The PDK used here is ASAP7 with modified .lib files: the timing, capacitance and power values were changed, while the .lef, .gds and wire RC files are unchanged. All results below are for the modified .lib, and differ from what the original PDK gives.

File: src/rtl/uart_pkg.sv
// Shared types and constants for the 8N1 UART core.
package uart_pkg;

  localparam int DATA_BITS  = 8;
  localparam int OVERSAMPLE = 16;
  // Tick at which the middle of a bit is reached, counted from its leading edge.
  localparam int MID_TICK   = OVERSAMPLE / 2;

  typedef enum logic [1:0] {
    RX_IDLE,
    RX_START,
    RX_DATA,
    RX_STOP
  } rx_state_t;

  typedef enum logic [1:0] {
    TX_IDLE,
    TX_START,
    TX_DATA,
    TX_STOP
  } tx_state_t;

  // Oversampling tick divisor: truncated, never below 1.
  function automatic int calc_div(input int freq_hz, input int baud);
    int d;
    d = freq_hz / (OVERSAMPLE * baud);
    return (d < 1) ? 1 : d;
  endfunction

endpackage

File: src/rtl/uart_baud_gen.sv
// Free-running divider producing a one-cycle oversampling tick every DIV clocks.
module uart_baud_gen #(
  parameter int DIV = 1
) (
  input  logic clk,
  input  logic reset_n,
  output logic tick
);

  localparam int W = (DIV > 1) ? $clog2(DIV) : 1;
  localparam logic [W-1:0] LAST = W'(DIV - 1);

  logic [W-1:0] cnt;

  assign tick = (cnt == LAST);

  // Count 0..DIV-1 and wrap; the wrap cycle is the tick.
  always_ff @(posedge clk) begin
    if (!reset_n) begin
      cnt <= '0;
    end else if (tick) begin
      cnt <= '0;
    end else begin
      cnt <= cnt + {{(W-1){1'b0}}, 1'b1};
    end
  end

endmodule

File: src/rtl/uart_core.sv
// 8N1 UART transceiver, 16x oversampling, independent full-duplex RX and TX.
//
// Host handshake: tx_wr and rx_ack are single-cycle strobes sampled on the
// rising clock edge. tx_wr is honoured only while tx_busy = 0 and is otherwise
// dropped. rx_avail stays high until an rx_ack; a byte completing in the same
// cycle as rx_ack wins, leaving rx_avail = 1 with the new byte.
//
// dbg_state = {rx_state, tx_state} for observing both FSMs.
module uart_core
  import uart_pkg::*;
#(
  parameter int freq_hz = 100000000,
  parameter int baud    = 115200
) (
  input  logic       clk,
  input  logic       reset_n,
  input  logic       uart_rxd,
  output logic       uart_txd,
  output logic [7:0] rx_data,
  output logic       rx_avail,
  output logic       rx_error,
  input  logic       rx_ack,
  input  logic [7:0] tx_data,
  input  logic       tx_wr,
  output logic       tx_busy,
  output logic [3:0] dbg_state
);

  localparam int DIV = calc_div(freq_hz, baud);
  localparam logic [3:0] CNT_MID  = 4'(MID_TICK - 1);
  localparam logic [3:0] CNT_LAST = 4'(OVERSAMPLE - 1);
  localparam logic [2:0] BIT_LAST = 3'(DATA_BITS - 1);

  logic tick;

  uart_baud_gen #(.DIV(DIV)) u_baud_gen (
    .clk     (clk),
    .reset_n (reset_n),
    .tick    (tick)
  );

  // ---------------- receive ----------------
  logic                 rx_meta, rx_sync;
  rx_state_t            rx_state, rx_state_n;
  logic [3:0]           rx_cnt, rx_cnt_n;
  logic [2:0]           rx_bit, rx_bit_n;
  logic [DATA_BITS-1:0] rx_shift, rx_shift_n;
  logic                 rx_good, rx_bad;

  // Two-flop synchronizer; resets to idle-high so reset never looks like a start bit.
  always_ff @(posedge clk) begin
    if (!reset_n) begin
      rx_meta <= 1'b1;
      rx_sync <= 1'b1;
    end else begin
      rx_meta <= uart_rxd;
      rx_sync <= rx_meta;
    end
  end

  // RX next state: confirm start at mid-bit, then sample every 16 ticks.
  always_comb begin
    rx_state_n = rx_state;
    rx_cnt_n   = rx_cnt;
    rx_bit_n   = rx_bit;
    rx_shift_n = rx_shift;
    rx_good    = 1'b0;
    rx_bad     = 1'b0;
    case (rx_state)
      RX_IDLE: begin
        if (!rx_sync) begin
          rx_state_n = RX_START;
          rx_cnt_n   = '0;
        end
      end
      RX_START: begin
        if (tick) begin
          if (rx_cnt == CNT_MID) begin
            rx_cnt_n   = '0;
            rx_bit_n   = '0;
            rx_state_n = rx_sync ? RX_IDLE : RX_DATA;
          end else begin
            rx_cnt_n = rx_cnt + 4'd1;
          end
        end
      end
      RX_DATA: begin
        if (tick) begin
          rx_cnt_n = rx_cnt + 4'd1;
          if (rx_cnt == CNT_LAST) begin
            rx_shift_n = {rx_sync, rx_shift[DATA_BITS-1:1]};
            rx_bit_n   = rx_bit + 3'd1;
            if (rx_bit == BIT_LAST) rx_state_n = RX_STOP;
          end
        end
      end
      RX_STOP: begin
        if (tick) begin
          rx_cnt_n = rx_cnt + 4'd1;
          if (rx_cnt == CNT_LAST) begin
            rx_state_n = RX_IDLE;
            rx_good    = rx_sync;
            rx_bad     = !rx_sync;
          end
        end
      end
      default: rx_state_n = RX_IDLE;
    endcase
  end

  // RX state register.
  always_ff @(posedge clk) begin
    if (!reset_n) begin
      rx_state <= RX_IDLE;
      rx_cnt   <= '0;
      rx_bit   <= '0;
      rx_shift <= '0;
    end else begin
      rx_state <= rx_state_n;
      rx_cnt   <= rx_cnt_n;
      rx_bit   <= rx_bit_n;
      rx_shift <= rx_shift_n;
    end
  end

  // Host-side flags: completion beats ack; framing errors are sticky until ack.
  always_ff @(posedge clk) begin
    if (!reset_n) begin
      rx_data  <= '0;
      rx_avail <= 1'b0;
      rx_error <= 1'b0;
    end else begin
      if (rx_good) begin
        rx_data  <= rx_shift;
        rx_avail <= 1'b1;
      end else if (rx_ack) begin
        rx_avail <= 1'b0;
      end
      if (rx_bad) begin
        rx_error <= 1'b1;
      end else if (rx_ack) begin
        rx_error <= 1'b0;
      end
    end
  end

  // ---------------- transmit ----------------
  tx_state_t            tx_state, tx_state_n;
  logic [3:0]           tx_cnt, tx_cnt_n;
  logic [2:0]           tx_bit, tx_bit_n;
  logic [DATA_BITS-1:0] tx_shift, tx_shift_n;
  logic                 txd_n;

  // TX next state; the line value is derived from the next state so it is registered.
  always_comb begin
    tx_state_n = tx_state;
    tx_cnt_n   = tx_cnt;
    tx_bit_n   = tx_bit;
    tx_shift_n = tx_shift;
    case (tx_state)
      TX_IDLE: begin
        if (tx_wr) begin
          tx_state_n = TX_START;
          tx_cnt_n   = '0;
          tx_shift_n = tx_data;
        end
      end
      TX_START: begin
        if (tick) begin
          tx_cnt_n = tx_cnt + 4'd1;
          if (tx_cnt == CNT_LAST) begin
            tx_state_n = TX_DATA;
            tx_bit_n   = '0;
          end
        end
      end
      TX_DATA: begin
        if (tick) begin
          tx_cnt_n = tx_cnt + 4'd1;
          if (tx_cnt == CNT_LAST) begin
            tx_shift_n = {1'b0, tx_shift[DATA_BITS-1:1]};
            tx_bit_n   = tx_bit + 3'd1;
            if (tx_bit == BIT_LAST) tx_state_n = TX_STOP;
          end
        end
      end
      TX_STOP: begin
        if (tick) begin
          tx_cnt_n = tx_cnt + 4'd1;
          if (tx_cnt == CNT_LAST) tx_state_n = TX_IDLE;
        end
      end
      default: tx_state_n = TX_IDLE;
    endcase
    case (tx_state_n)
      TX_START: txd_n = 1'b0;
      TX_DATA:  txd_n = tx_shift_n[0];
      default:  txd_n = 1'b1;
    endcase
  end

  // TX state register and glitch-free line driver.
  always_ff @(posedge clk) begin
    if (!reset_n) begin
      tx_state <= TX_IDLE;
      tx_cnt   <= '0;
      tx_bit   <= '0;
      tx_shift <= '0;
      uart_txd <= 1'b1;
    end else begin
      tx_state <= tx_state_n;
      tx_cnt   <= tx_cnt_n;
      tx_bit   <= tx_bit_n;
      tx_shift <= tx_shift_n;
      uart_txd <= txd_n;
    end
  end

  assign tx_busy   = (tx_state != TX_IDLE);
  assign dbg_state = {rx_state, tx_state};

endmodule

File: config.mk
export PLATFORM = asap7
export DESIGN_NAME = uart_core
export DESIGN_NICKNAME = d
export VERILOG_FILES = /design/src/rtl/uart_pkg.sv /design/src/rtl/uart_baud_gen.sv /design/src/rtl/uart_core.sv
export SDC_FILE = /design/constraint.sdc
export NUM_CORES = 1
export LEC_CHECK = 0
export ABC_AREA = 1
export BC_NLDM_LIB_FILES = /design/modified/asap7sc7p5t_AO_RVT_FF_nldm_211120.lib /design/modified/asap7sc7p5t_INVBUF_RVT_FF_nldm_220122.lib /design/modified/asap7sc7p5t_OA_RVT_FF_nldm_211120.lib /design/modified/asap7sc7p5t_SIMPLE_RVT_FF_nldm_211120.lib /design/modified/asap7sc7p5t_SEQ_RVT_FF_nldm_220123.lib
export BUFFER_PORTS_ARGS = -buffer_cell BUFx2_ASAP7_75t_R
export CAP_MARGIN = 20
export CORE_ASPECT_RATIO = 1.25
export CORE_MARGIN = 1.2
export CORE_UTILIZATION = 33
export CORNER = BC
export DETAILED_ROUTE_END_ITERATION = 12
export GPL_TIMING_DRIVEN = 0
export PLACE_DENSITY = 0.54
export RECOVER_POWER = 100
export SLEW_MARGIN = 15
export SYNTH_ARGS = -nofsm -noshare
export SYNTH_HDL_FRONTEND = slang
export SYNTH_HIERARCHICAL = 1
export SYNTH_MINIMUM_KEEP_SIZE = 0
export SYNTH_SLANG_ARGS = --single-unit
File: constraint.sdc
# times in ps, capacitances in fF
create_clock -name clk -period 690 [get_ports clk]
set_clock_uncertainty 15 [all_clocks]
set_input_delay 34.5 -clock clk [delete_from_list [all_inputs] [get_ports clk]]
set_output_delay 34.5 -clock clk [all_outputs]
set_load 2 [all_outputs]
File: asap7_excerpts/config.mk
# From asap7/config.mk (excerpt)
# The design's config.mk overrides what is set with ?=.
export DONT_USE_CELLS          = *x1p*_ASAP7* *xp*_ASAP7*
export DONT_USE_CELLS          += SDF* ICG*
export IO_PLACER_H             ?= M4
export IO_PLACER_V             ?= M5
export PLACE_DENSITY ?= 0.60
export MIN_ROUTING_LAYER       ?= M2
export MIN_CLK_ROUTING_LAYER   ?= M4
export MAX_ROUTING_LAYER       ?= M7
File: asap7_excerpts/tech.lef
# From asap7/lef/asap7_tech_1x_201209.lef (excerpt)
LAYER M2
  TYPE ROUTING ;
  DIRECTION HORIZONTAL ;
  WIDTH 0.018 ;
  PITCH 0.045 0.036 ;
END M2
LAYER M3
  TYPE ROUTING ;
  DIRECTION VERTICAL ;
  PITCH 0.036 ;
  WIDTH 0.018 ;
END M3
LAYER M4
  TYPE ROUTING ;
  DIRECTION HORIZONTAL ;
  PITCH 0.048 ;
  WIDTH 0.024 ;
END M4
LAYER M5
  TYPE ROUTING ;
  DIRECTION VERTICAL ;
  PITCH 0.048 ;
  WIDTH 0.024 ;
END M5
LAYER M6
  TYPE ROUTING ;
  DIRECTION HORIZONTAL ;
  PITCH 0.064 ;
  WIDTH 0.032 ;
END M6
LAYER M7
  TYPE ROUTING ;
  DIRECTION VERTICAL ;
  PITCH 0.064 ;
  WIDTH 0.032 ;
  TYPE ROUTING ;
  DIRECTION VERTICAL ;
END M7
# From asap7/lef/asap7sc7p5t_28_R_1x_220121a.lef (excerpt)
SITE asap7sc7p5t
  CLASS CORE ;
  SIZE 0.054 BY 0.270 ;
END asap7sc7p5t
File: asap7_excerpts/setRC.tcl
# From asap7/setRC.tcl (excerpt)
# kohm/um and fF/um, for estimates until the routed wires are extracted.
set_layer_rc -layer M2 -resistance 4.62311E-02 -capacitance 1.84542E-01
set_layer_rc -layer M3 -resistance 3.63251E-02 -capacitance 1.53955E-01
set_layer_rc -layer M4 -resistance 2.03083E-02 -capacitance 1.89434E-01
set_layer_rc -layer M5 -resistance 1.93005E-02 -capacitance 1.71593E-01
set_layer_rc -layer M6 -resistance 1.18619E-02 -capacitance 1.76146E-01
set_layer_rc -layer M7 -resistance 1.25311E-02 -capacitance 1.47030E-01
set_wire_rc -signal -resistance 3.23151E-02 -capacitance 1.73323E-01
set_wire_rc -clock -resistance 5.13971E-02 -capacitance 1.44549E-01
File: asap7_excerpts/modified/cells.lib
/* Modified .lib (not the original ASAP7 values) */
/* Excerpt of the modified library that the flow read. Cells: for some kinds of gate, the type with
   the most total area after synthesis of the first run. It also covers part of the worst setup path
   after synthesis of the first run. Some of that path's arcs have their delay table, with only the
   index points near the path's slews and loads. Further tables are examples, with their first few
   index points only. All files have the units and conditions of the first. Everything else is left
   out. */
/* /design/modified/asap7sc7p5t_AO_RVT_FF_nldm_211120.lib (modified) */
library (asap7sc7p5t_AO_RVT_FF_nldm_211120) {
  delay_model : table_lookup;
  capacitive_load_unit (1,ff);
  leakage_power_unit : "1pW";
  time_unit : "1ps";
  voltage_unit : "1V";
  nom_voltage : 0.77;
  lu_table_template (delay_template_7x7_x1) {
    variable_1 : input_net_transition;
    variable_2 : total_output_net_capacitance;
  }
  cell (AOI21x1_ASAP7_75t_R) {
    area : 0.11664;
    leakage_power () {
      value : 100.183;
    }
    pin (Y) {
      direction : output;
      function : "(!A1 * !B) + (!A2 * !B)";
      timing () {
        related_pin : "A1";
        timing_sense : negative_unate;
        timing_type : combinational;
        cell_rise (delay_template_7x7_x1) {
          index_1 ("5, 10, 20");
          index_2 ("0.36, 0.72");
          values ( \
            "7.10209, 8.3352", \
            "8.22094, 9.59178", \
            "9.7517, 11.3302" \
          );
        }
      }
    }
    pin (A1) {
      direction : input;
      capacitance : 0.94224;
      rise_capacitance : 0.929693;
      fall_capacitance : 0.94224;
    }
    pin (A2) {
      direction : input;
      capacitance : 0.828225;
      rise_capacitance : 0.827518;
      fall_capacitance : 0.828225;
    }
    pin (B) {
      direction : input;
      capacitance : 0.943631;
      rise_capacitance : 0.943631;
      fall_capacitance : 0.941739;
    }
  }
}
/* /design/modified/asap7sc7p5t_INVBUF_RVT_FF_nldm_220122.lib (modified) */
library (asap7sc7p5t_INVBUF_RVT_FF_nldm_211120) {
  lu_table_template (delay_template_7x7_x1) {
    variable_1 : input_net_transition;
    variable_2 : total_output_net_capacitance;
  }
  cell (BUFx2_ASAP7_75t_R) {
    area : 0.0729;
    leakage_power () {
      value : 126.989;
    }
    pin (Y) {
      direction : output;
      function : "A";
      timing () {
        related_pin : "A";
        timing_sense : positive_unate;
        timing_type : combinational;
        cell_rise (delay_template_7x7_x1) {
          index_1 ("5, 10, 20");
          index_2 ("1.44, 2.88, 5.76");
          values ( \
            "15.9129, 18.7808, 23.8662", \
            "17.825, 20.6856, 25.774", \
            "21.2135, 24.0562, 29.1318" \
          );
        }
      }
    }
    pin (A) {
      direction : input;
      capacitance : 0.536649;
      rise_capacitance : 0.536649;
      fall_capacitance : 0.536337;
    }
  }
  cell (INVx1_ASAP7_75t_R) {
    area : 0.04374;
    leakage_power () {
      value : 74.3649;
    }
    pin (Y) {
      direction : output;
      function : "!A";
    }
    pin (A) {
      direction : input;
      capacitance : 0.622182;
      rise_capacitance : 0.622147;
      fall_capacitance : 0.622182;
    }
  }
  cell (INVx2_ASAP7_75t_R) {
    area : 0.05832;
    pin (Y) {
      direction : output;
      function : "!A";
      timing () {
        related_pin : "A";
        timing_sense : negative_unate;
        timing_type : combinational;
        cell_rise (delay_template_7x7_x1) {
          index_1 ("20, 40");
          index_2 ("1.44, 2.88, 5.76");
          values ( \
            "7.26788, 9.91135, 13.9382", \
            "9.66064, 13.157, 18.6209" \
          );
        }
      }
    }
    pin (A) {
      direction : input;
      capacitance : 1.20161;
      rise_capacitance : 1.20074;
      fall_capacitance : 1.20161;
    }
  }
}
/* /design/modified/asap7sc7p5t_OA_RVT_FF_nldm_211120.lib (modified) */
library (asap7sc7p5t_OA_RVT_FF_nldm_211120) {
  lu_table_template (delay_template_7x7_x1) {
    variable_1 : input_net_transition;
    variable_2 : total_output_net_capacitance;
  }
  power_lut_template (power_template_7x7_x1) {
    variable_1 : input_transition_time;
    variable_2 : total_output_net_capacitance;
  }
  cell (OAI21x1_ASAP7_75t_R) {
    area : 0.11664;
    leakage_power () {
      value : 165.75;
    }
    pin (Y) {
      direction : output;
      function : "(!A1 * !A2) + (!B)";
      timing () {
        related_pin : "A2";
        timing_sense : negative_unate;
        timing_type : combinational;
        cell_fall (delay_template_7x7_x1) {
          index_1 ("40, 80");
          index_2 ("2.88, 5.76, 11.52");
          values ( \
            "14.399, 20.3159, 31.1089", \
            "17.7617, 24.9795, 37.2699" \
          );
        }
      }
      internal_power () {
        related_pin : "B";
        when : "(!A1 * A2)";
        rise_power (power_template_7x7_x1) {
          index_1 ("5, 10");
          index_2 ("0.72, 1.44");
          values ( \
            "0.70388, 0.71749", \
            "0.687574, 0.695786" \
          );
        }
      }
    }
    pin (A1) {
      direction : input;
      capacitance : 1.28878;
      rise_capacitance : 1.28878;
      fall_capacitance : 1.27392;
    }
    pin (A2) {
      direction : input;
      capacitance : 1.12208;
      rise_capacitance : 1.12071;
      fall_capacitance : 1.12208;
    }
    pin (B) {
      direction : input;
      capacitance : 1.43405;
      rise_capacitance : 1.4334;
      fall_capacitance : 1.43405;
    }
  }
}
/* /design/modified/asap7sc7p5t_SIMPLE_RVT_FF_nldm_211120.lib (modified) */
library (asap7sc7p5t_SIMPLE_RVT_FF_nldm_250407) {
  lu_table_template (delay_template_7x7) {
    variable_1 : input_net_transition;
    variable_2 : total_output_net_capacitance;
  }
  power_lut_template (power_template_7x7) {
    variable_1 : input_transition_time;
    variable_2 : total_output_net_capacitance;
  }
  cell (AND3x1_ASAP7_75t_R) {
    area : 0.08748;
    cell_leakage_power : 75.4443;
    leakage_power () {
      value : 75.4443;
    }
    pin (Y) {
      direction : output;
      function : "(A * B * C)";
      timing () {
        related_pin : "A";
        timing_sense : positive_unate;
        timing_type : combinational;
        cell_rise (delay_template_7x7) {
          index_1 ("5, 10");
          index_2 ("0.72, 1.44");
          values ( \
            "18.4396, 21.4365", \
            "19.9096, 22.8898" \
          );
        }
      }
    }
    pin (A) {
      direction : input;
      capacitance : 0.529191;
      rise_capacitance : 0.528462;
      fall_capacitance : 0.529191;
    }
    pin (B) {
      direction : input;
      capacitance : 0.496082;
      rise_capacitance : 0.496082;
      fall_capacitance : 0.487034;
    }
    pin (C) {
      direction : input;
      capacitance : 0.522788;
      rise_capacitance : 0.522788;
      fall_capacitance : 0.513117;
    }
  }
  cell (NAND2x1_ASAP7_75t_R) {
    area : 0.08748;
    cell_leakage_power : 148.236;
    leakage_power () {
      value : 148.236;
    }
    pin (Y) {
      direction : output;
      function : "(!A) + (!B)";
    }
    pin (A) {
      direction : input;
      capacitance : 0.820025;
      rise_capacitance : 0.820025;
      fall_capacitance : 0.794436;
    }
    pin (B) {
      direction : input;
      capacitance : 0.821218;
      rise_capacitance : 0.819994;
      fall_capacitance : 0.821218;
    }
  }
  cell (NAND2x2_ASAP7_75t_R) {
    area : 0.1458;
    pin (Y) {
      direction : output;
      function : "(!A) + (!B)";
      timing () {
        related_pin : "A";
        timing_sense : negative_unate;
        timing_type : combinational;
        cell_rise (delay_template_7x7) {
          index_1 ("10, 20, 40");
          index_2 ("1.44, 2.88, 5.76, 11.52");
          values ( \
            "13.7425, 16.7264, 22.5203, 33.8744", \
            "17.971, 21.5427, 27.5873, 38.977", \
            "24.0748, 28.6682, 36.5505, 49.27" \
          );
        }
      }
    }
    pin (A) {
      direction : input;
      capacitance : 1.59531;
      rise_capacitance : 1.59531;
      fall_capacitance : 1.5475;
    }
    pin (B) {
      direction : input;
      capacitance : 1.68854;
      rise_capacitance : 1.68564;
      fall_capacitance : 1.68854;
    }
  }
  cell (NOR2x1_ASAP7_75t_R) {
    area : 0.08748;
    cell_leakage_power : 59.176;
    leakage_power () {
      value : 59.176;
    }
    pin (Y) {
      direction : output;
      function : "(!A * !B)";
      timing () {
        related_pin : "A";
        timing_sense : negative_unate;
        timing_type : combinational;
        cell_fall (delay_template_7x7) {
          index_1 ("10, 20, 40");
          index_2 ("0.72, 1.44");
          values ( \
            "9.49154, 11.5098", \
            "12.0607, 14.6191", \
            "15.525, 18.8918" \
          );
        }
      }
      internal_power () {
        related_pin : "B";
        rise_power (power_template_7x7) {
          index_1 ("5, 10, 20");
          index_2 ("0.72, 1.44");
          values ( \
            "0.955754, 0.977842", \
            "0.931197, 0.949514", \
            "0.926857, 0.936151" \
          );
        }
      }
    }
    pin (A) {
      direction : input;
      capacitance : 1.10033;
      rise_capacitance : 1.06328;
      fall_capacitance : 1.10033;
    }
    pin (B) {
      direction : input;
      capacitance : 1.11523;
      rise_capacitance : 1.11523;
      fall_capacitance : 1.11325;
    }
  }
  cell (NOR2x2_ASAP7_75t_R) {
    area : 0.1458;
    pin (Y) {
      direction : output;
      function : "(!A * !B)";
      timing () {
        related_pin : "B";
        timing_sense : negative_unate;
        timing_type : combinational;
        cell_fall (delay_template_7x7) {
          index_1 ("40, 80");
          index_2 ("1.44, 2.88, 5.76");
          values ( \
            "12.5965, 16.4081, 22.5488", \
            "16.0411, 21.0482, 29.1458" \
          );
        }
      }
    }
    pin (A) {
      direction : input;
      capacitance : 2.12939;
      rise_capacitance : 2.05917;
      fall_capacitance : 2.12939;
    }
    pin (B) {
      direction : input;
      capacitance : 2.24885;
      rise_capacitance : 2.24885;
      fall_capacitance : 2.24458;
    }
  }
  cell (OR2x2_ASAP7_75t_R) {
    area : 0.08748;
    cell_leakage_power : 264.862;
    leakage_power () {
      value : 264.862;
    }
    pin (Y) {
      direction : output;
      function : "(A) + (B)";
      timing () {
        related_pin : "A";
        timing_sense : positive_unate;
        timing_type : combinational;
        cell_rise (delay_template_7x7) {
          index_1 ("5, 10");
          index_2 ("1.44, 2.88");
          values ( \
            "18.1403, 21.1315", \
            "20.1224, 23.1059" \
          );
        }
      }
    }
    pin (A) {
      direction : input;
      capacitance : 0.522448;
      rise_capacitance : 0.510975;
      fall_capacitance : 0.522448;
    }
    pin (B) {
      direction : input;
      capacitance : 0.520558;
      rise_capacitance : 0.520558;
      fall_capacitance : 0.520039;
    }
  }
  cell (XOR2x2_ASAP7_75t_R) {
    area : 0.16038;
    cell_leakage_power : 331.212;
    leakage_power () {
      value : 331.212;
    }
    pin (Y) {
      direction : output;
      function : "(A * !B) + (!A * B)";
      timing () {
        related_pin : "A";
        timing_sense : non_unate;
        timing_type : combinational;
        cell_rise (delay_template_7x7) {
          index_1 ("5, 10");
          index_2 ("1.44, 2.88");
          values ( \
            "26.9915, 30.0124", \
            "28.7061, 31.7317" \
          );
        }
      }
    }
    pin (A) {
      direction : input;
      capacitance : 0.926118;
      rise_capacitance : 0.854409;
      fall_capacitance : 0.926118;
    }
    pin (B) {
      direction : input;
      capacitance : 1.00602;
      rise_capacitance : 1.00602;
      fall_capacitance : 0.999936;
    }
  }
}
/* /design/modified/asap7sc7p5t_SEQ_RVT_FF_nldm_220123.lib (modified) */
library (asap7sc7p5t_SEQ_RVT_FF_nldm_220123) {
  lu_table_template (delay_template_7x7) {
    variable_1 : input_net_transition;
    variable_2 : total_output_net_capacitance;
  }
  power_lut_template (passive_power_template_7x1) {
    variable_1 : input_transition_time;
  }
  cell (DFFHQNx1_ASAP7_75t_R) {
    area : 0.2916;
    leakage_power () {
      value : 236.596;
    }
    pin (QN) {
      direction : output;
      function : "IQN";
      timing () {
        related_pin : "CLK";
        timing_sense : non_unate;
        timing_type : rising_edge;
        cell_rise (delay_template_7x7) {
          index_1 ("5, 10");
          index_2 ("2.88, 5.76, 11.52");
          values ( \
            "57.8447, 70.2433, 91.9466", \
            "59.9382, 72.3646, 94.0858" \
          );
        }
      }
    }
    pin (CLK) {
      direction : input;
      capacitance : 0.422828;
      rise_capacitance : 0.419134;
      fall_capacitance : 0.422828;
      internal_power () {
        when : "(!D * !QN)";
        fall_power (passive_power_template_7x1) {
          index_1 ("5, 10, 20");
          values ( \
            "0.919722, 0.912298, 0.905691" \
          );
        }
      }
    }
    pin (D) {
      direction : input;
      capacitance : 0.503293;
      rise_capacitance : 0.503293;
      fall_capacitance : 0.501597;
    }
    ff (IQN,IQNN) {
      clocked_on : "CLK";
      next_state : "!D";
    }
  }
}
# results with the modified .lib
* Word level (Yosys, flattened, before mapping)
Index checks and enable logic that the tools add are counted.
** Storage, ports and cells
- Flip-flop bits (word level) :: 53
- Bits of input ports :: 13
- Output and inout bits :: 16
- Word-level logic and storage cells :: 121
** Operators by class
- $add $sub $neg :: 5
- Equal/unequal tests :: 29
- Multiplexer cells :: 51
- Bitwise operators :: 1
- Reduce and logical (&&, ||, !) cells :: 19
** Operators with widths (number)
- $mux 2 :: 17
- $ne 2x2->1 const B :: 13
- $mux 3 :: 8
- $mux 4 :: 6
- $mux 8 :: 3
- $pmux 2 s4 :: 2
- $pmux 8 s2 :: 1
- $pmux 3 s2 :: 2
- $pmux 4 s3 :: 1
- $reduce_bool 2->1 :: 6
- $eq 2x2->1 const B :: 5
- $reduce_and 5->1 :: 2
- $mux 1 :: 9
- $add 4x1->4 const B :: 2
- $eq 4x4->1 const B :: 2
- $pmux 4 s2 :: 1
- $reduce_and 8->1 :: 1
- $add 3x1->3 const B :: 2
- $add 6x1->6 const B :: 1
- $eq 2x1->1 const B :: 3
- $eq 3x3->1 const B :: 2
- $eq 6x6->1 const B :: 1
- $reduce_and 3->1 :: 2
- $eq 4x3->1 const B :: 1
- other kinds (9) :: 12

* Longest topological paths before layout
Gate-level depths: netlist of the first run.
- Word-level depth :: 7
- Gate-level depth with buffers :: 13

* Cells and area by module
Netlist of the first run, hierarchy kept.
** By module, submodules not included
- uart_core :: instances 1, cells an instance 295, area each 36.260 um^2, sequential area each 13.705 um^2
- uart_baud_gen :: instances 1, cells an instance 38, area each 4.782 um^2, sequential area each 1.750 um^2

* Worst setup path after synthesis of the first run
OpenSTA, ideal clock, no wires.
- Kind :: reg-to-reg
- Start :: reg u_baud_gen.cnt[2]
- End :: reg uart_txd
- Setup time :: 20.0 ps
- Arrival time :: 253.4 ps
- Data required time :: 655.0 ps
- Path slack :: 401.6 ps
- Stages on the path, launching flop included :: 11
- Period minus slack after synthesis :: 288.4 ps
- Cells stage by stage :: DFFHQNx1 NOR2x2 NAND2x2 NOR2x1 INVx2 NOR2x1 NAND2x2 OAI21x1 NOR2x1 NOR2x1 AOI21x1
** On the way
- Word-level cells in the longest chain between the ends :: 5
- Elaborated cells on any way between the ends :: 10
- Those cells by class :: 3 x eq/ne; 7 x mux
** RTL lines
- start: declaration :: line uart_baud_gen.sv:13 : logic [W-1:0] cnt;
- start signal: assignment :: line uart_baud_gen.sv:24 : cnt <= cnt + {{(W-1){1'b0}}, 1'b1};
- $eq 6x6->1 * :: line uart_baud_gen.sv:15 : assign tick = (cnt == LAST);
- net tick :: line uart_core.sv:34 : logic tick;
- $mux 2 (on tied branches) :: line uart_core.sv:188, uart_core.sv:169, uart_core.sv:178
- $pmux 2 s4 :: line uart_core.sv:160 : case (tx_state)
- $eq 2x2->1 / $eq 2x1->1 (equally long branches) :: line uart_core.sv:195 : case (tx_state_n)
- $pmux 1 s2 * :: line uart_core.sv:195
- end signal: assignment :: line uart_core.sv:215 : uart_txd <= txd_n;
- end: declaration :: line uart_core.sv:18 : output logic uart_txd,
The timed path passes the listed nets; every way through them passes the cells marked *. The select of a mux whose other input is x is not followed.
A chain may end at the register's enable or synchronous reset.

* Worst setup path in the final report of the first run
Same ends and word-level chain as after synthesis.

* The excerpt's cells in the synthesized netlist of the first run
** Cells by type
- DFFHQNx1 :: number 53, area 15.455 um^2
- OAI21x1 :: number 47, area 5.482 um^2
- NOR2x1 :: number 39, area 3.412 um^2
- INVx1 :: number 73, area 3.193 um^2
- AOI21x1 :: number 24, area 2.799 um^2
- NAND2x1 :: number 15, area 1.312 um^2
- NAND2x2 :: number 8, area 1.166 um^2
- NOR2x2 :: number 8, area 1.166 um^2
- AND3x1 :: number 8, area 0.700 um^2
- INVx2 :: number 7, area 0.408 um^2
- BUFx2 :: number 4, area 0.292 um^2
- OR2x2 :: number 3, area 0.262 um^2
- XOR2x2 :: number 1, area 0.160 um^2
- other types (15) :: number 43, area 5.234 um^2
- total :: number 333, area 41.043 um^2

* Cell delays on the worst setup path before layout of the first run
OpenSTA, ideal clock, no wires.
** Launch
- Kind :: reg-to-reg
- Clock arrival at the launching flip-flop :: 0.0 ps
** Arc by arc
- DFFHQNx1 :: pins CLK -> QN, edges rise -> rise, slew at the input 0.0 ps, fanout 4, output load 6.19 fF, cell delay 69.7 ps
- NOR2x2 :: pins B -> Y, edges rise -> fall, slew at the input 60.4 ps, fanout 1, output load 1.55 fF, cell delay 14.7 ps
- NAND2x2 :: pins A -> Y, edges fall -> rise, slew at the input 17.6 ps, fanout 2, output load 2.24 fF, cell delay 18.8 ps
- NOR2x1 :: pins B -> Y, edges rise -> fall, slew at the input 20.9 ps, fanout 3, output load 3.24 fF, cell delay 18.7 ps
- INVx2 :: pins A -> Y, edges fall -> rise, slew at the input 28.6 ps, fanout 5, output load 4.19 fF, cell delay 13.4 ps
- NOR2x1 :: pins B -> Y, edges rise -> fall, slew at the input 16.7 ps, fanout 2, output load 2.17 fF, cell delay 14.2 ps
- NAND2x2 :: pins A -> Y, edges fall -> rise, slew at the input 23.6 ps, fanout 7, output load 7.00 fF, cell delay 31.7 ps
- OAI21x1 :: pins A2 -> Y, edges rise -> fall, slew at the input 42.1 ps, fanout 8, output load 9.04 fF, cell delay 26.7 ps
- NOR2x1 :: pins B -> Y, edges fall -> rise, slew at the input 42.1 ps, fanout 2, output load 2.35 fF, cell delay 21.4 ps
- NOR2x1 :: pins A -> Y, edges rise -> fall, slew at the input 28.1 ps, fanout 1, output load 0.94 fF, cell delay 14.4 ps
- AOI21x1 :: pins A1 -> Y, edges fall -> rise, slew at the input 15.4 ps, fanout 1, output load 0.50 fF, cell delay 9.6 ps
** At the end point
- Arrival time :: 253.4 ps
- Data required time :: 655.0 ps
- Path slack :: 401.6 ps

# results with the modified .lib
==> impl_results.md, run 1 <==
- Outcome: finished, final reports clean
- ANT nets after route: 0
- Worst skew pair latency: 54 ps
- Area growth from synthesis to layout: 15.3%
- H-tree Lvls: 2
- Compound-Gate Fraction of Synth Area: 0.274
- Flop2flop setup slack: 361 ps
- Largest net degree at the start of global routing: 19
- Inst Count DP: 451
- Post-layout minimum cycle time: 329 ps
- Grt ovf: 0
- Post-CTS sizing: 0
- Diode count: 0
- Top area cells in the synthesized netlist: DFFHQNx1 38%, OAI21x1 13%, NOR2x1 8.3%
- Max-slew violations: 0
- Critical Path Fanout Max: 8
- Post-synth cell types: 28
- Final hold viol count: 0
- Clock tree buffer depth: 2
- Post-synthesis adder-cell area fraction: 0
- FF-to-FF End: uart_txd
- Startpoint Class: register
- Wire length per cell: 1.37 µm
- Gp weighted congestion: 0.515
- Setup TNS: 0 ps
- Routed vias/inst: 5.38
- Crit path from: u_baud_gen/cnt[2]
- Fin nets: 402
- P_leak: 0.0440 µW
- Worst Setup End Kind: register
- CTS tree: done
- Post-synthesis async set-or-reset flop share: 0
- Worst hold path endpoint: tx_shift[7]
- Final core area utilization: 0.394
- Share of layout cells above drive strength 1: 0.238
- Type of the most critical hold path: primary input to register
- Vias in the first global route: 2652
- Starting DRT DRC Count: 59
- Least-Margin Pin Slew: 77.7 ps
- Detailed Place HPWL: 515 µm
- YS warnings: 33
- Die Area: 184 µm²
- Tcrit/Tclk final: 0.477
- Crit path DAT: 358 ps
- Worst rel slew slack: 0.757
- Global-route wire length before repair: 1150 µm
- Synthesized area: 41.0 µm²
- Synth area leader: DFFHQNx1
- Maximum VDD drop: 1660 µV
- FF-to-FF Start: u_baud_gen/cnt[2]
- Routed WL: 656 µm
- CP Class: register to register
- MaxCap Viol Count: 0
- Sequential area share after synthesis: 0.377
- Core Area: 120 µm²
- Final setup fails: 0
- Syn nets: 346
- Sink Count: 53
- IO buf count: 28
- Post-synthesis register bit count: 53
- Hold Path Origin: tx_data[7]
- CTS root buf: BUFx4
- Yosys top cell area share: 0.377
- R2r worst-path depth: 10
- FMAX: 3040 MHz
- RSZ-0062 raised after global routing: no
- Hold Crit Depth: 5
- Cells after Synth: 333
- XOR/XNOR Fraction of Synth Area: 0.00391
- Reg clk slew, reported paths: 27 ps
- Final Non-Filler Cells: 480
- Routed vias: 2583
- Detailed-router iteration count before antenna repair: 3
- Starting Density: 0.342
- Total track usage: 0.0467
- Critical Path RT: 719 ps
- I/O pin cnt: 29
- Syn avg cell area: 0.123 µm²
- Pwr Density: 5060 nW/µm²
- FILL cells: 627
- DRC viols: 0
- Largest family of logic cells by synthesized area: compound AO/OA/AOI/OAI gates
- Simple-gate area share of the yosys netlist: 0.228
- Most common flop cell mapped by yosys: DFFHQNx1
- Die Height: 14.9 µm
- Die X: 12.4 µm
- Num rows: 45
- Num CTS Buffers: 5
## flip-flops by register name, indices dropped and copies added (netlist names)
name            count
tx_cnt              4
rx_error            1
rx_meta             1
rx_bit              3
rx_avail            1
tx_bit              3
u_baud_gen/cnt      6
rx_cnt              4
rx_sync             1
rx_state            2
tx_shift            8
rx_data             8
uart_txd            1
rx_shift            8
tx_state            2
## worst max-delay path by stage
stage | cells after the start | endpoint | slack [ps]
global route | 10 | uart_txd | 343
CTS | 10 | uart_txd | 380
global placement | 10 | uart_txd | 382
finish | 10 | uart_txd | 361
floorplan | 10 | uart_txd | 402
detailed placement | 10 | uart_txd | 380
## layout by cell type, fill, tap and decap left out, drive strengths merged
cell and instances:
NAND2 23, NOR3 6, XOR2 1, AOI21 24
AOI221 1, AO32 1, BUF 64, OR2 3
AO21 10, AND4 2, AND2 2, DFFHQN 53
NOR2 47, AND3 8, OA211 3, INV 84
OAI21 47, OAI22 7, OA21 4
## per-layer routing
| metal | routed length [µm] | part of all wire | vias to the layer above | track usage |
|---|---|---|---|---|
| M5 | 24 | 0.037 | 0 | 0.0171 |
| M7 | 0 | 0 | - | 0 |
| M1 | - | - | 1148 | - |
| M6 | 0 | 0 | 0 | 0 |
| M2 | 263 | 0.40 | 1362 | 0.0965 |
| M4 | 30 | 0.046 | 21 | 0.0155 |
| M3 | 338 | 0.52 | 52 | 0.0968 |
## through the flow
stage / hold slack, ps / power (µW) / setup slack [ps] / area [µm²]
3_5_place_dp: 28.0 / 179 / 380 / 45.7
2_1_floorplan: 20.5 / 174 / 402 / 41.0
3_3_place_gp: 27.5 / 179 / 382 / 45.7
5_1_grt: 1.27 / 245 / 343 / 47.3
4_1_cts: 0.781 / 242 / 380 / 48.0
6_report: 1.65 / 239 / 361 / 47.3
## repair_timing
item                                   4_1_cts  5_1_grt
endpoints found under the hold margin       18        0
hold buffers                                21        0
setup buffers                                0        0
## final cells by class
cell class | instances | area (µm²) | share of cell area
multi-input combinational | 189 | 20.4 | 0.432
buffer | 10 | 0.846 | 0.0179
clock buffer | 5 | 0.510 | 0.0108
clock inverter | 3 | 0.292 | 0.00616
inverter | 81 | 3.60 | 0.0761
tap | 90 | 2.62 | 0.0554
sequential | 53 | 15.5 | 0.326
timing repair buffer | 49 | 3.57 | 0.0755
## critical path, cell delays in order, from the launching register on
cell and delay, ps:
DFFHQNx1 80, NOR2x2 13, NAND2x1 24, NOR2x1 19, INVx1 21, NOR2x1 15, NAND2x1 46, OAI21x1 33
NOR2x1 24, NOR2x1 15, AOI21x1 10
## cell families after synthesis
kind of cell	Yosys count
buffers and inverters	91
and+or+nand+nor	91
xor gates and xnor gates	1
AOI/OAI and AO/OA	97
DFF	53
## where the power goes
group / switching (µW) / internal (µW)
Clock: 36.9 / 26.6
Combinational: 13.2 / 12.3
Sequential: 2.19 / 148
## cell usage after synthesis, drive strengths merged, types with 2 or more instances
| cell | n |
|---|---|
| DFFHQN | 53 |
| OA211 | 3 |
| AND3 | 8 |
| AND4 | 2 |
| NOR3 | 6 |
| NAND2 | 23 |
| AOI21 | 24 |
| BUF | 10 |
| OAI22 | 7 |
| AO21 | 10 |
| OR2 | 3 |
| AND2 | 2 |
| OAI21 | 47 |
| OA21 | 4 |
| NOR2 | 47 |
| INV | 81 |
No activity file was read; power rests on OpenSTA's default activity.
==> run 2: changes to the inputs <==
--- a/config.mk
+++ b/config.mk
@@ -5,7 +5,7 @@
 export SDC_FILE = /design/constraint.sdc
 export NUM_CORES = 1
 export LEC_CHECK = 0
-export ABC_AREA = 1
+export ABC_AREA = 0
 export BC_NLDM_LIB_FILES = /design/modified/asap7sc7p5t_AO_RVT_FF_nldm_211120.lib /design/modified/asap7sc7p5t_INVBUF_RVT_FF_nldm_220122.lib /design/modified/asap7sc7p5t_OA_RVT_FF_nldm_211120.lib /design/modified/asap7sc7p5t_SIMPLE_RVT_FF_nldm_211120.lib /design/modified/asap7sc7p5t_SEQ_RVT_FF_nldm_220123.lib
 export BUFFER_PORTS_ARGS = -buffer_cell BUFx2_ASAP7_75t_R
 export CAP_MARGIN = 20
@@ -15,7 +15,7 @@
 export CORNER = BC
 export DETAILED_ROUTE_END_ITERATION = 12
 export GPL_TIMING_DRIVEN = 0
-export PLACE_DENSITY = 0.54
+export PLACE_DENSITY = 0.55
 export RECOVER_POWER = 100
 export SLEW_MARGIN = 15
 export SYNTH_ARGS = -nofsm -noshare
==> constraint.sdc (replaced) <==
# times in ps, capacitances in fF
create_clock -name clk -period 320 [get_ports clk]
set_clock_uncertainty 15 [all_clocks]
set_input_delay 16 -clock clk [delete_from_list [all_inputs] [get_ports clk]]
set_output_delay 16 -clock clk [all_outputs]
set_load 2 [all_outputs]
# results with the modified .lib
==> run 2 against run 1 <==
Compared with the run above: setup slack worse by 350 ps; critical endpoint unchanged; die area decreased by 8.1%; hold slack got worse by 0.25 ps; final area shrank 5.1%; clock-buffer cell count increased by 1.
==> impl_results.md, run 2 <==
- Outcome: finished, final reports clean
- Most common flop cell mapped by yosys: DFFHQNx1
- CTS root buf: BUFx4
- Post-synthesis async set-or-reset flop share: 0 (unchanged)
- Post-synth cell types: 36 (+29%)
- IO buf count: 28 (unchanged)
- Detailed-router iteration count before antenna repair: 4 (+1)
- Global-route wire length before repair: 1070 µm (-6.4%)
- Most common cell after layout, fill and taps aside: BUFx2
- YS warnings: 33 (unchanged)
- Crit path DAT: 335 ps (-23 ps)
- Die Height: 14.2 µm (-4.2%)
- RSZ-0062 raised after global routing: no
- Num rows: 43 (-4.4%)
- Gp weighted congestion: 0.523 (+1.5%)
- Placed cell area: 41.6 µm² (-9.0%)
- Detailed Place HPWL: 454 µm (-12%)
- Sequential area share after synthesis: 0.418 (+0.0411)
- Setup ws final: 14.6 ps (-346 ps)
- Critical Path RT: 350 ps (-369 ps)
- Routed vias: 2622 (+1.5%)
- CTS tree: done
- ANT nets after route: 0 (unchanged)
- Core Area: 109 µm² (-9.1%)
- Routed WL: 637 µm (-2.9%)
- H-tree Lvls: 2 (unchanged)
- Post-layout minimum cycle time: 305 ps (-23.5 ps)
- Post-Layout Inst Area: 44.9 µm² (-5.1%)
- Most common library cells after synthesis: 53 x DFFHQNx1, 47 x INVx1, 28 x NAND2x1
- I/O pin cnt: 29 (unchanged)
- Top area cells in the synthesized netlist: DFFHQNx1 42%, OA211x2 7.6%, NAND2x1 6.6%
- Vias in the first global route: 2528 (-4.7%)
- Worst skew pair latency: 54 ps (about the same)
- Max-slew violations: 0 (unchanged)
- Tcrit/Tclk final: 0.954 (+0.478)
- Maximum VDD drop: 5730 µV (+250%)
- Final setup fails: 0 (unchanged)
- Biggest regs: rx_data (8), rx_shift (8), tx_shift (8)
- Post-synthesis register bit count: 53 (unchanged)
- Worst rel slew slack: 0.818 (+0.0602)
- Sink Count: 53 (unchanged)
- Worst Setup End Kind: register
- Largest net degree at the start of global routing: 19 (unchanged)
- Total track usage: 0.0478 (+0.00110)
- MaxCap Viol Count: 0 (unchanged)
- Routed wl M4: 33 µm (+10%)
- Syn avg cell area: 0.128 µm² (+3.9%)
- Clock tree buffer depth: 2 (unchanged)
- Share of layout cells above drive strength 1: 0.464 (+0.225)
- Grt ovf: 0 (unchanged)
- Starting Density: 0.339 (-0.00262)
- Type of the most critical hold path: primary input to register
- DRT M2 WL: 273 µm (+3.8%)
- M3 wire len: 310 µm (-8.3%)
- FMAX: 3270 MHz (+7.7%)
- Startpoint Class: register
- Final core area utilization: 0.412 (+0.0176)
- Reg clk slew, reported paths: 26 ps (about the same)
- Routed vias/inst: 5.88 (+9.2%)
- Critical Path Fanout Max: 9 (+1)
- Syn nets: 302 (-13%)
- Diode count: 0 (unchanged)
- P_leak: 0.0472 µW (+7.2%)
- Yosys top cell area share: 0.418 (+0.0411)
- Synthesized area: 37.0 µm² (-9.8%)
- Die Area: 169 µm² (-8.1%)
- Most frequent cells in the layout: 77 x BUFx2, 53 x DFFHQNx1, 45 x INVx1
- Die X: 11.9 µm (-4.1%)
- Final hold viol count: 0 (unchanged)
- DRC viols: 0 (unchanged)
- Pwr Density: 12500 nW/µm² (+150%)
- Fin nets: 372 (-7.5%)
- Least-Margin Pin Slew: 58.4 ps (-19.3 ps)
- Area growth from synthesis to layout: 21.4%
- Setup TNS: 0 ps (unchanged)
- Pre-CTS WS: -21.0 ps (-401 ps)
- Num CTS Buffers: 5 (unchanged)
- Top-count cell post-synth: DFFHQNx1
- Cells after Synth: 289 (-13%)
- Starting DRT DRC Count: 87 (+47%)
- CP Class: register to register
- Synth area leader: DFFHQNx1
- Wire length per cell: 1.43 µm (+4.5%)
- PnR Total Power: 563 µW (+140%)
==> run 2: path summary, 6_finish.rpt <==
kind	slack, ps	end	depth (start not counted)	startpoint
worst max-delay path	15	uart_txd	9	u_baud_gen/cnt[5]
worst max register to register	15	uart_txd	9	u_baud_gen/cnt[5]
worst min register to register	26	rx_sync	1	rx_meta
worst min-delay path	1	tx_cnt[3]	5	tx_wr
==> run 2: kinds of logic (layout without fill, tap and decap cells) <==
family,after synthesis,count (layout),synth area share
AND/OR/NAND/NOR,102,102,0.257
AO/OA/AOI/OAI,68,68,0.216
buffers and inverters,63,134,0.0965
flip-flops,53,53,0.418
XOR/XNOR,3,3,0.0130
==> run 2: worst max-delay path: stages (launching register included) <==
cell and delay (ps):
DFFHQNx1 56, OR2x2 24, OR5x1 47, INVx2 10
BUFx2 20, AND4x1 25, BUFx2 27, AND2x2 23
AO221x1 28, OA31x2 19
==> run 2: layout make-up <==
type | instances | area, µm²
clock inverter | 2 | 0.204
buffer | 14 | 1.09
sequential | 53 | 15.5
timing repair buffer | 65 | 4.75
inverter | 47 | 2.08
multi-input combinational | 173 | 17.9
tap | 86 | 2.51
clock buffer | 6 | 0.948
fill | 547 | 64.2
==> run 2: what timing repair did <==
action / in CTS / in global routing
pin swaps: 0 / 3
setup endpoints to repair: 4 / 3
setup buffers: 2 / 3
endpoints found under the hold margin: 29 / 0
hold buffers: 32 / 0
gates resized for setup: 0 / 1
cloned: 0 / 0
==> run 2: report_power, final <==
part | leakage [µW] | switching, µW | internal, µW | total (µW)
Sequential | 0.0135 | 2.33 | 320 | 322
Clock | 0.00159 | 79.2 | 110 | 189
Combinational | 0.0321 | 19.9 | 31.8 | 51.7
==> run 2: through the flow <==
step | hold slack [ps] | instances
final | 1.40 | 446
after global routing | 2.21 | 446
after floorplan | -1.75 | 289
after detailed placement | 21.6 | 403
after global placement | 21.6 | 403
after CTS | 0.829 | 445
==> run 2: per-layer routing <==
layer / track usage / part of all wire / vias to the layer above
M1: - / - / 1121
M2: 0.107 / 0.43 / 1395
M3: 0.0984 / 0.49 / 86
M4: 0.0127 / 0.052 / 20
M5: 0.0139 / 0.031 / 0
M6: 0 / 0 / 0
M7: 0 / 0 / -
==> run 3: changes to the inputs <==
--- a/config.mk
+++ b/config.mk
@@ -7,7 +7,7 @@
 export LEC_CHECK = 0
 export ABC_AREA = 0
 export BC_NLDM_LIB_FILES = /design/modified/asap7sc7p5t_AO_RVT_FF_nldm_211120.lib /design/modified/asap7sc7p5t_INVBUF_RVT_FF_nldm_220122.lib /design/modified/asap7sc7p5t_OA_RVT_FF_nldm_211120.lib /design/modified/asap7sc7p5t_SIMPLE_RVT_FF_nldm_211120.lib /design/modified/asap7sc7p5t_SEQ_RVT_FF_nldm_220123.lib
-export BUFFER_PORTS_ARGS = -buffer_cell BUFx2_ASAP7_75t_R
+export BUFFER_PORTS_ARGS = -buffer_cell BUFx4_ASAP7_75t_R
 export CAP_MARGIN = 20
 export CORE_ASPECT_RATIO = 1.25
 export CORE_MARGIN = 1.2
# results with the modified .lib
==> run 3 against run 2 <==
Compared with the run above: final area grew 2.6%; hold slack worse by 1.7 ps; total power increased by 0.58%; the flow now finishes with violations (hold timing); largest cell class unchanged; highest routed layer unchanged; sequential power about the same; clock power barely moved; sequential share of layout area is 0.85 points lower; first-iteration DRC count shrank 11%; routed wire length is 2.0% higher; critical endpoint is now rx_data[3]; combinational power increased by 4.4%.
==> impl_results.md, run 3 (synthesis results as in run 2) <==
- Critical Path Fanout Max: 10 (+1)
- Outcome: finished with violations
- Die Area: 169 µm² (unchanged)
- IO buf count: 28 (unchanged)
- RSZ-0062 raised after global routing: no
- Total track usage: 0.0483 (+0.000517)
- Gp weighted congestion: 0.522 (-0.11%)
- Max-slew violations: 0 (unchanged)
- Detailed Place HPWL: 451 µm (-0.70%)
- Crit path DAT: 335 ps (about the same)
- Largest net degree at the start of global routing: 19 (unchanged)
- Share of layout cells above drive strength 1: 0.467 (+0.00278)
- Grt ovf: 0 (unchanged)
- Detailed-router iteration count before antenna repair: 4 (unchanged)
- H-tree Lvls: 2 (unchanged)
- Pre-CTS WS: -19.5 ps (+1.49 ps)
- Die Height: 14.2 µm (unchanged)
- CTS tree: done
- FMAX: 3290 MHz (+0.37%)
- Wire length per cell: 1.46 µm (+2.0%)
- Routed WL: 650 µm (+2.0%)
- Maximum VDD drop: 5320 µV (-7.1%)
- Vias in the first global route: 2457 (-2.8%)
- Global-route wire length before repair: 1070 µm (about the same)
- Final setup fails: 0 (unchanged)
- Die X: 11.9 µm (unchanged)
- Post-layout minimum cycle time: 304 ps (-1.11 ps)
- Num rows: 43 (unchanged)
- Routed vias: 2603 (-0.72%)
- DRC viols: 0 (unchanged)
- Core Area: 109 µm² (unchanged)
- ANT nets after route: 0 (unchanged)
- Reg clk slew, reported paths: 27 ps (about the same)
- Worst skew pair latency: 54 ps (about the same)
- Most frequent cells in the layout: 52 x DFFHQNx1, 45 x INVx1, 43 x BUFx2
- Least-Margin Pin Slew: 63.2 ps (+4.78 ps)
- MaxCap Viol Count: 0 (unchanged)
- Final hold viol count: 1 (+1)
- Worst Setup End Kind: register
- Routed vias/inst: 5.84 (-0.72%)
- WHS: -0.351 ps (-1.75 ps)
- Type of the most critical hold path: primary input to register
- I/O pin cnt: 29 (unchanged)
- CP Class: register to register
- Final core area utilization: 0.423 (+0.0108)
- Area growth from synthesis to layout: 24.6%
- Most common cell after layout, fill and taps aside: DFFHQNx1
- Pwr Density: 12300 nW/µm² (-2.0%)
- Num CTS Buffers: 5 (unchanged)
- Clock tree buffer depth: 2 (unchanged)
- Fin nets: 372 (unchanged)
- Tcrit/Tclk final: 0.951 (-0.00347)
- Failing checks: hold timing
- P_leak: 0.0508 µW (+7.6%)
- Starting Density: 0.339 (unchanged)
- Diode count: 0 (unchanged)
- Sink Count: 53 (unchanged)
- Worst rel slew slack: 0.803 (-0.0149)
- CTS root buf: BUFx4
- Setup ws final: 15.7 ps (+1.11 ps)
- Biggest regs: rx_data (8), rx_shift (8), tx_shift (8)
- Starting DRT DRC Count: 77 (-11%)
- Critical Path RT: 351 ps (about the same)
- Startpoint Class: register
-- run 3: per-layer routing --
metal,vias up,GRT usage,wire length (µm),share of wire
M3,83,0.101,322,0.50
M6,0,0,0,0
M7,-,0,0,0
M1,1121,-,-,-
M4,19,0.0125,33,0.051
M5,0,0.0148,23,0.035
M2,1380,0.105,271,0.42
-- run 3: critical path, cell delays in order (launching register included) --
cell      delay, ps
DFFHQNx1         51
BUFx2            25
OR5x1            48
INVx2             9
INVx2             9
OR2x6            27
OR5x1            37
BUFx6f           22
BUFx12f          20
NAND2x2          10
OA211x2          19
-- run 3: final timing paths --
path | startpoint | to | slack (ps) | cells after the start
hold / removal | reset_n | rx_avail | -0.4 | 4
setup / recovery | u_baud_gen/cnt[0] | rx_data[3] | 16 | 10
hold reg to reg | rx_meta | rx_sync | 26 | 1
setup reg to reg | u_baud_gen/cnt[0] | rx_data[3] | 16 | 10
-- run 3: layout make-up --
cell class | instances | area (µm²)
plain buffers | 15 | 1.36
fillers | 586 | 63.0
clock buffers | 6 | 0.948
flip-flops and latches | 53 | 15.5
repair buffers | 64 | 5.57
clock inverters | 2 | 0.204
inverters | 47 | 2.08
well taps | 86 | 2.51
multi-input cells | 173 | 18.0
-- run 3: timing repair --
action | 4_1_cts | 5_1_grt
setup endpoints to repair | 4 | 2
hold endpoints to repair | 29 | 0
pin swaps | 1 | 1
gates cloned | 0 | 0
gates resized for setup | 0 | 1
hold buffers | 26 | 0
setup buffers | 3 | 7
-- run 3: stage by stage --
stage / cells / setup TNS, ps / area (µm²) / power, µW
6_report: 446 / 0 / 46.1 / 567
5_1_grt: 446 / 0 / 46.1 / 579
4_1_cts: 439 / 0 / 45.6 / 571
3_5_place_dp: 403 / -68.4 / 42.4 / 380
3_3_place_gp: 403 / -79.3 / 42.4 / 381
2_1_floorplan: 289 / 0 / 37.0 / 366
-- run 3: report_power, final --
group	switching [µW]	internal, µW
Combinational	19.6	34.4
Sequential	2.38	320
Clock	79.9	110
